--- src/rtl/game_pkg.sv ---
// Shared screen geometry, heading codes, FSM state encoding and the per-slot
// record used by the bullet pool.
package game_pkg;

  localparam int SCREEN_W = 160;
  localparam int SCREEN_H = 120;

  localparam logic [1:0] DIR_NONE     = 2'b00;
  localparam logic [1:0] DIR_POS      = 2'b01;
  localparam logic [1:0] DIR_NEG      = 2'b10;
  localparam logic [1:0] DIR_NONE_ALT = 2'b11;

  typedef logic [2:0] state_t;
  localparam state_t ST_IDLE  = 3'd0;
  localparam state_t ST_SPAWN = 3'd1;
  localparam state_t ST_ERASE = 3'd2;
  localparam state_t ST_MOVE  = 3'd3;
  localparam state_t ST_DRAW  = 3'd4;
  localparam state_t ST_NEXT  = 3'd5;

  typedef struct packed {
    logic [7:0] x;
    logic [6:0] y;
    logic [1:0] vx;
    logic [1:0] vy;
    logic [5:0] life;
    logic       active;
    logic       drawn;
  } slot_t;

  function automatic logic dir_moves(input logic [1:0] d);
    return !((d == DIR_NONE) || (d == DIR_NONE_ALT));
  endfunction

endpackage

--- src/rtl/wrap_step.sv ---
// One-axis position update: step 2 px in the given heading, wrapping
// modulo the screen extent on that axis.
module wrap_step
  import game_pkg::*;
#(
  parameter int WIDTH   = 8,
  parameter int MODULUS = SCREEN_W
) (
  input  logic [WIDTH-1:0] pos,
  input  logic [1:0]       dir,
  output logic [WIDTH-1:0] next_pos
);

  localparam logic [WIDTH:0] MOD_W = (WIDTH+1)'(MODULUS);
  localparam logic [WIDTH:0] STEP  = (WIDTH+1)'(2);

  logic [WIDTH:0] pos_w;
  logic [WIDTH:0] inc;
  logic [WIDTH:0] dec;

  always_comb begin
    pos_w    = {1'b0, pos};
    inc      = pos_w + STEP;
    dec      = pos_w - STEP;
    next_pos = pos;
    if (dir == DIR_POS) begin
      next_pos = (inc >= MOD_W) ? WIDTH'(inc - MOD_W) : WIDTH'(inc);
    end else if (dir == DIR_NEG) begin
      // dec underflows when pos < 2; adding the modulus folds it back on screen
      next_pos = (pos_w < STEP) ? WIDTH'(dec + MOD_W) : WIDTH'(dec);
    end
  end

endmodule

--- src/rtl/bullet_pool.sv ---
// Fixed pool of bullets: spawns on fire edges, moves all live bullets once per
// tick with erase/redraw requests to a pixel plotter, and honours kill requests.
module bullet_pool
  import game_pkg::*;
#(
  parameter int NUM_BULLETS = 4,
  parameter int TICK_CYCLES = 833333,
  parameter int BULLET_LIFE = 40
) (
  input  logic                   clk,
  input  logic                   reset,
  input  logic                   fire,
  input  logic [7:0]             ship_x,
  input  logic [6:0]             ship_y,
  input  logic [1:0]             dir_x,
  input  logic [1:0]             dir_y,
  input  logic                   hit_valid,
  input  logic [1:0]             hit_idx,
  output logic                   draw_valid,
  output logic [7:0]             draw_x,
  output logic [6:0]             draw_y,
  output logic                   draw_erase,
  input  logic                   draw_ready,
  output logic [NUM_BULLETS-1:0] bullet_active,
  output logic [2:0]             active_count
);

  localparam int             TW          = (TICK_CYCLES > 2) ? $clog2(TICK_CYCLES) : 1;
  localparam logic [TW-1:0]  TICK_RELOAD = TW'(TICK_CYCLES - 1);
  localparam logic [5:0]     LIFE_INIT   = 6'(BULLET_LIFE);
  localparam logic [1:0]     LAST_SLOT   = 2'(NUM_BULLETS - 1);

  state_t        state_q, state_d;
  logic [1:0]    slot_idx_q, slot_idx_d;
  slot_t         slot_q [NUM_BULLETS];
  slot_t         slot_d [NUM_BULLETS];
  logic [TW-1:0] tick_cnt_q, tick_cnt_d;
  logic          tick_pending_q, tick_pending_d;
  logic          fire_pending_q, fire_pending_d;
  logic          fire_prev_q, fire_prev_d;
  logic          draw_valid_q, draw_valid_d;
  logic [7:0]    draw_x_q, draw_x_d;
  logic [6:0]    draw_y_q, draw_y_d;
  logic          draw_erase_q, draw_erase_d;

  slot_t      cur_slot;
  logic [7:0] next_x;
  logic [6:0] next_y;
  logic       handshake;
  logic       free_found;
  logic [1:0] free_idx;
  logic       fire_ok;
  logic       cur_hit;

  assign cur_slot  = slot_q[slot_idx_q];
  assign handshake = draw_valid_q && draw_ready;
  assign fire_ok   = dir_moves(dir_x) || dir_moves(dir_y);
  assign cur_hit   = hit_valid && (hit_idx == slot_idx_q);

  wrap_step #(.WIDTH(8), .MODULUS(SCREEN_W)) u_wrap_x (
    .pos      (cur_slot.x),
    .dir      (cur_slot.vx),
    .next_pos (next_x)
  );

  wrap_step #(.WIDTH(7), .MODULUS(SCREEN_H)) u_wrap_y (
    .pos      (cur_slot.y),
    .dir      (cur_slot.vy),
    .next_pos (next_y)
  );

  // A slot is only reusable once its last pixel has been erased.
  always_comb begin
    free_found = 1'b0;
    free_idx   = '0;
    for (int i = NUM_BULLETS - 1; i >= 0; i--) begin
      if (!slot_q[i].active && !slot_q[i].drawn) begin
        free_found = 1'b1;
        free_idx   = 2'(i);
      end
    end
  end

  always_comb begin
    active_count = '0;
    for (int i = 0; i < NUM_BULLETS; i++) begin
      bullet_active[i] = slot_q[i].active;
      active_count     = active_count + 3'(slot_q[i].active);
    end
  end

  always_comb begin
    state_d        = state_q;
    slot_idx_d     = slot_idx_q;
    slot_d         = slot_q;
    tick_pending_d = tick_pending_q;
    fire_pending_d = fire_pending_q;
    fire_prev_d    = fire;
    draw_valid_d   = draw_valid_q;
    draw_x_d       = draw_x_q;
    draw_y_d       = draw_y_q;
    draw_erase_d   = draw_erase_q;

    case (state_q)
      ST_IDLE: begin
        if (fire_pending_q) begin
          state_d = ST_SPAWN;
        end else if (tick_pending_q) begin
          state_d        = ST_ERASE;
          slot_idx_d     = '0;
          tick_pending_d = 1'b0;
        end
      end
      ST_SPAWN: begin
        if (free_found && fire_ok) begin
          slot_d[free_idx] = '{x: ship_x, y: ship_y, vx: dir_x, vy: dir_y,
                               life: LIFE_INIT, active: 1'b1, drawn: 1'b0};
        end
        fire_pending_d = 1'b0;
        state_d        = ST_IDLE;
      end
      ST_ERASE: begin
        if (!cur_slot.drawn) begin
          state_d = ST_MOVE;
        end else if (handshake) begin
          draw_valid_d                = 1'b0;
          slot_d[slot_idx_q].drawn    = 1'b0;
          state_d                     = ST_MOVE;
        end else if (!draw_valid_q) begin
          draw_valid_d = 1'b1;
          draw_x_d     = cur_slot.x;
          draw_y_d     = cur_slot.y;
          draw_erase_d = 1'b1;
        end
      end
      ST_MOVE: begin
        if (cur_slot.active) begin
          slot_d[slot_idx_q].x    = next_x;
          slot_d[slot_idx_q].y    = next_y;
          slot_d[slot_idx_q].life = cur_slot.life - 6'd1;
          if (cur_slot.life <= 6'd1) begin
            slot_d[slot_idx_q].active = 1'b0;
          end
        end
        state_d = ST_DRAW;
      end
      ST_DRAW: begin
        if (handshake) begin
          draw_valid_d             = 1'b0;
          slot_d[slot_idx_q].drawn = 1'b1;
          state_d                  = ST_NEXT;
        end else if (!draw_valid_q) begin
          // A kill landing this cycle suppresses the redraw of this slot
          if (cur_slot.active && !cur_hit) begin
            draw_valid_d = 1'b1;
            draw_x_d     = cur_slot.x;
            draw_y_d     = cur_slot.y;
            draw_erase_d = 1'b0;
          end else begin
            state_d = ST_NEXT;
          end
        end
      end
      ST_NEXT: begin
        if (slot_idx_q == LAST_SLOT) begin
          state_d = ST_IDLE;
        end else begin
          slot_idx_d = slot_idx_q + 2'd1;
          state_d    = ST_ERASE;
        end
      end
      default: state_d = ST_IDLE;
    endcase

    // Kills override any move result; drawn stays so the next scan erases it.
    if (hit_valid && slot_q[hit_idx].active) begin
      slot_d[hit_idx].active = 1'b0;
    end

    // New requests are merged after the FSM so an edge or tick arriving in the
    // consuming cycle is kept rather than cleared.
    if (fire && !fire_prev_q && fire_ok) begin
      fire_pending_d = 1'b1;
    end

    if (tick_cnt_q == '0) begin
      tick_cnt_d     = TICK_RELOAD;
      tick_pending_d = 1'b1;
    end else begin
      tick_cnt_d = tick_cnt_q - 1'b1;
    end
  end

  always_ff @(posedge clk or negedge reset) begin
    if (!reset) begin
      state_q        <= ST_IDLE;
      slot_idx_q     <= '0;
      slot_q         <= '{default: '0};
      tick_cnt_q     <= TICK_RELOAD;
      tick_pending_q <= 1'b0;
      fire_pending_q <= 1'b0;
      fire_prev_q    <= 1'b0;
      draw_valid_q   <= 1'b0;
      draw_x_q       <= '0;
      draw_y_q       <= '0;
      draw_erase_q   <= 1'b0;
    end else begin
      state_q        <= state_d;
      slot_idx_q     <= slot_idx_d;
      slot_q         <= slot_d;
      tick_cnt_q     <= tick_cnt_d;
      tick_pending_q <= tick_pending_d;
      fire_pending_q <= fire_pending_d;
      fire_prev_q    <= fire_prev_d;
      draw_valid_q   <= draw_valid_d;
      draw_x_q       <= draw_x_d;
      draw_y_q       <= draw_y_d;
      draw_erase_q   <= draw_erase_d;
    end
  end

  assign draw_valid = draw_valid_q;
  assign draw_x     = draw_x_q;
  assign draw_y     = draw_y_q;
  assign draw_erase = draw_erase_q;

endmodule
--- config.mk ---
export PLATFORM = asap7
export DESIGN_NAME = bullet_pool
export DESIGN_NICKNAME = d
export VERILOG_FILES = /design/src/rtl/game_pkg.sv /design/src/rtl/wrap_step.sv /design/src/rtl/bullet_pool.sv
export SDC_FILE = /design/constraint.sdc
export NUM_CORES = 1
export LEC_CHECK = 0
export BUFFER_PORTS_ARGS = -buffer_cell BUFx2_ASAP7_75t_R
export CAP_MARGIN = 20
export CORE_MARGIN = 1
export CORE_UTILIZATION = 60
export CORNER = BC
export CTS_BUF_LIST = BUFx8_ASAP7_75t_R
export DETAILED_ROUTE_END_ITERATION = 12
export PLACE_DENSITY_LB_ADDON = 0.08
export SLEW_MARGIN = 20
export SYNTH_ARGS = -nofsm -noshare
export SYNTH_HDL_FRONTEND = slang
export SYNTH_SLANG_ARGS = --single-unit
--- constraint.sdc ---
# times in ps, capacitances in fF
create_clock -name clk -period 310 [get_ports clk]
set_input_delay 46.5 -clock clk [delete_from_list [all_inputs] [get_ports clk]]
set_output_delay 46.5 -clock clk [all_outputs]
set_load 1 [all_outputs]
==> summary.md <==
| Metric | Value |
|---|---|
| Worst-margin pin slew | `173 ps` |
| Vias per cell | `8.18` |
| Avg Inst Size Synth | `0.147 µm²` |
| N_diodes | `0` |
| Final setup violation count | `0` |
| Fmax | `roughly 3.4 GHz` |
| Largest area contributor in the netlist | `DFFASRHQNx1` |
| PwrDens | `32,500 nW/µm²` |
| Worst-path clk slew | `about 16 ps` |
| Placed Cells | `1,275` |
| Mapped Area | `147 µm²` |
| Total GRT Usage | `0.127` |
| Clock period minus worst slack | `between 200 and 300 ps` |
| Starting Density | `0.612` |
| Layout Cell Area excl Fill | `roughly 160 µm²` |
| Top area cells in the synthesized netlist | `DFFASRHQNx1 40%, AO211x2 4.0%, AO222x2 3.9%, AND2x2 3.6%, OA211x2 3.5%` |
| Req. time, crit path | `around 340 ps` |
| Post-Synthesis Cells | `between 900 and 1k` |
| Clk root buf | `BUFx8` |
| Die extent in x | `around 18 µm` |
| Total power draw | `5.30 mW` |
| First-pass GRT wire length | `4970 µm` |
| Initial DRC count | `about 330` |
| Headroom to the max-slew limit | `0.458` |
| Filler cells | `about 1.3k` |
| CTS Sinks | `between 150 and 200` |
| Critical path arrival | `roughly 330 ps` |
| Dpl cell area | `around 160 µm²` |
| Post-synthesis async set-or-reset flop share | `1.00` |
| Clock latency on the worst-skew pair | `50 ps` |
| I/O pin count | `50` |
| MaxCap Viol Count | `0` |
| Final #Nets | `1,208` |
| Share of cells above drive strength 1 | `0.335` |
| Setup_tns | `0 ps` |
| Kind of start point of the critical path | `flop` |
| Area share of the leading cell type in the synthesized netlist | `0.396` |
| Critical path capture point type | `flop` |
| H-tree Lvls | `4` |
| Fin util | `0.681` |
| Gpl congestion | `~0.60` |
| WL M4 | `around 370 µm` |
| Final HPWL DP | `about 2300 µm` |
| # resized after CTS | `0` |
| Detailed Routing Iterations Pass 1 | `4` |
| Status | `complete, no violations` |
| Largest net degree at the start of global routing | `between 60 and 70` |
| Core footprint | `239 µm²` |
| Clock Path Buffers | `2` |
| Clk_skew | `between 4 and 5 ps` |
| Synth Warn # | `1` |
| Vias in the first global route | `around 9.3k` |
| Full die area | `311 µm²` |
| Die height | `about 18 µm` |
| Area Overhead vs Synth | `11.2%` |
| DR WL M3 | `1690 µm` |
| VDD IR-drop max | `roughly 13,000 µV` |
| Leakage | `approximately 81 nW` |
| Max-slew violation count | `0` |
| Final non-filler cell total | `1,308` |
| CTS tree | `built` |
| # DRC | `0` |
| Fin. Hold Viols | `0` |
| M2 WL | `1120 µm` |
| Ys flop type | `DFFASRHQNx1` |
| Routed length per placed instance | `about 2.5 µm` |
| Final ANT Viol Nets | `0` |
| Hold_buf cts | `1` |
| #FFs+latches synth | `about 150` |
| Via count | `~11k` |
| Total grt overflow | `0` |
| CTS buffer count | `17` |
| Total routed wirelength | `3230 µm` |
| WS Path Type | `flop to flop` |
| Cell Rows | `57` |
| Worst hold path type | `input port to flop` |
| Library cells used by synthesis | `47` |
| Port bufs | `a little under 50` |
| Period utilization | `0.949` |
| Seq/Total Area, Yosys | `0.396` |
| Crit Path Max Fanout | `22` |
| RSZ-0062 raised after global routing | `false` |
| Post-CTS Setup Repair Bufs | `0` |
==> sequential cells by signal (all words and copies together), names as in the netlist <==
signal and cells:
state_q 3, draw_x 8, tick_pending_q 1, draw_y 7, fire_prev_q 1, slot_idx_q 2, draw_valid 1, bullet_active 4
slot_q 104, draw_erase 1, tick_cnt_q 20, fire_pending_q 1
==> critical path: stages, from the launching register on <==
cell         delay (ps)
DFFASRHQNx1          54
BUFx3                32
AND2x2               24
AO211x2              22
AOI211x1             43
INVx1                26
AO31x2               23
OA31x2               26
AO211x2              24
==> per-layer routing <==
metal  vias to the layer above  global-route usage  share of wire
M7                           -                   0              0
M6                           0                   0              0
M5                           0              0.0193          0.014
M4                          52              0.0266           0.12
M3                         811               0.273           0.52
M2                        6022               0.299           0.35
M1                        3809                   -              -
==> logic make-up (layout without fill, tap and decap cells) <==
| group | count (synthesis) | in the layout | share of synthesized area |
|---|---|---|---|
| compound gates | 341 | 341 | 0.312 |
| simple gates | 285 | 285 | 0.178 |
| buf+inv | 180 | 225 | 0.0722 |
| flops | 153 | 153 | 0.396 |
| xor+xnor | 36 | 36 | 0.0398 |
| fa+ha+maj | 1 | 1 | 0.00139 |
| other cells | 1 | 153 | 0.000298 |
==> per-stage QoR <==
stage | hold slack (ps) | worst slack [ps]
3_5_place_dp | 38.0 | 21.0
6_report | 7.45 | 15.8
3_3_place_gp | 38.0 | 21.6
5_1_grt | 5.15 | 8.55
2_1_floorplan | 20.7 | 47.4
4_1_cts | 6.73 | 16.9
==> path summary, 6_finish.rpt <==
kind                            cells past startpoint  slack, ps                       to                      start
worst min-delay path                                2          7    fire_prev_q$_DFF_PN0_                       fire
worst max register to register                      8         16     slot_q[25]$_DFF_PN0_  slot_idx_q[0]$_DFFE_PN0P_
min in group asynchronous                           1         17  tick_cnt_q[6]$_DFF_PN0_                      reset
worst min register to register                      1         38     slot_q[60]$_DFF_PN0_       slot_q[60]$_DFF_PN0_
max in group asynchronous                           2        202     slot_q[93]$_DFF_PN0_                      reset
worst max-delay path                                8         16     slot_q[25]$_DFF_PN0_  slot_idx_q[0]$_DFFE_PN0P_
==> synth_stat cells, types with 7 or more instances <==
| cell type | instances |
|---|---|
| OA211x2 | 44 |
| AOI22x1 | 7 |
| AO22x1 | 9 |
| AOI211x1 | 21 |
| OAI22x1 | 20 |
| OR3x1 | 22 |
| AO32x1 | 10 |
| OA21x2 | 45 |
| OR2x2 | 30 |
| AOI21x1 | 24 |
| AO222x2 | 33 |
| NOR2x1 | 43 |
| OAI21x1 | 10 |
| AND3x1 | 36 |
| OR4x1 | 12 |
| AO211x2 | 25 |
| AO21x1 | 58 |
| INVx1 | 111 |
| AND2x2 | 61 |
| AO221x1 | 26 |
| NAND2x1 | 58 |
| AND4x1 | 10 |
| XNOR2x2 | 30 |
| DFFASRHQNx1 | 153 |
| BUFx2 | 52 |
==> placed cells by master, fill, tap and decap left out, drive strengths merged, types with 3 or more instances in the layout <==
cell / n
OAI22: 20
AOI211: 21
AND3: 37
AO32: 10
AOI22: 7
NOR2: 43
AND4: 12
CKINVDC: 3
AO222: 33
OA211: 44
AO21: 59
AND2: 61
AO221: 26
NAND2: 60
AOI21: 24
OR3: 22
OA222: 4
XNOR2: 34
AO22: 9
AO211: 25
OR2: 30
OA21: 45
AND5: 3
OR4: 12
INV: 122
OAI21: 10
BUF: 100
DFFASRHQN: 153
TIEHI: 153
==> power by group <==
group          switching (mW)  leakage, nW  internal, mW
clock                   0.323         3.92         0.308
sequential              0.210         16.9          1.00
combinational            1.89         60.0          1.57
total                    2.42         80.9          2.88
==> layout make-up <==
type                    count  area (µm²)  share of cell area
inverters                 112        4.94              0.0303
flip-flops and latches    153        58.0               0.356
repair buffers             81        6.84              0.0420
tie cells                 153        6.69              0.0411
multi-input cells         663        77.9               0.478
clock buffers              19        3.32              0.0204
well taps                 114        3.32              0.0204
clock inverters            13        1.94              0.0119
Note: power is estimated with default switching activity, not from simulation.
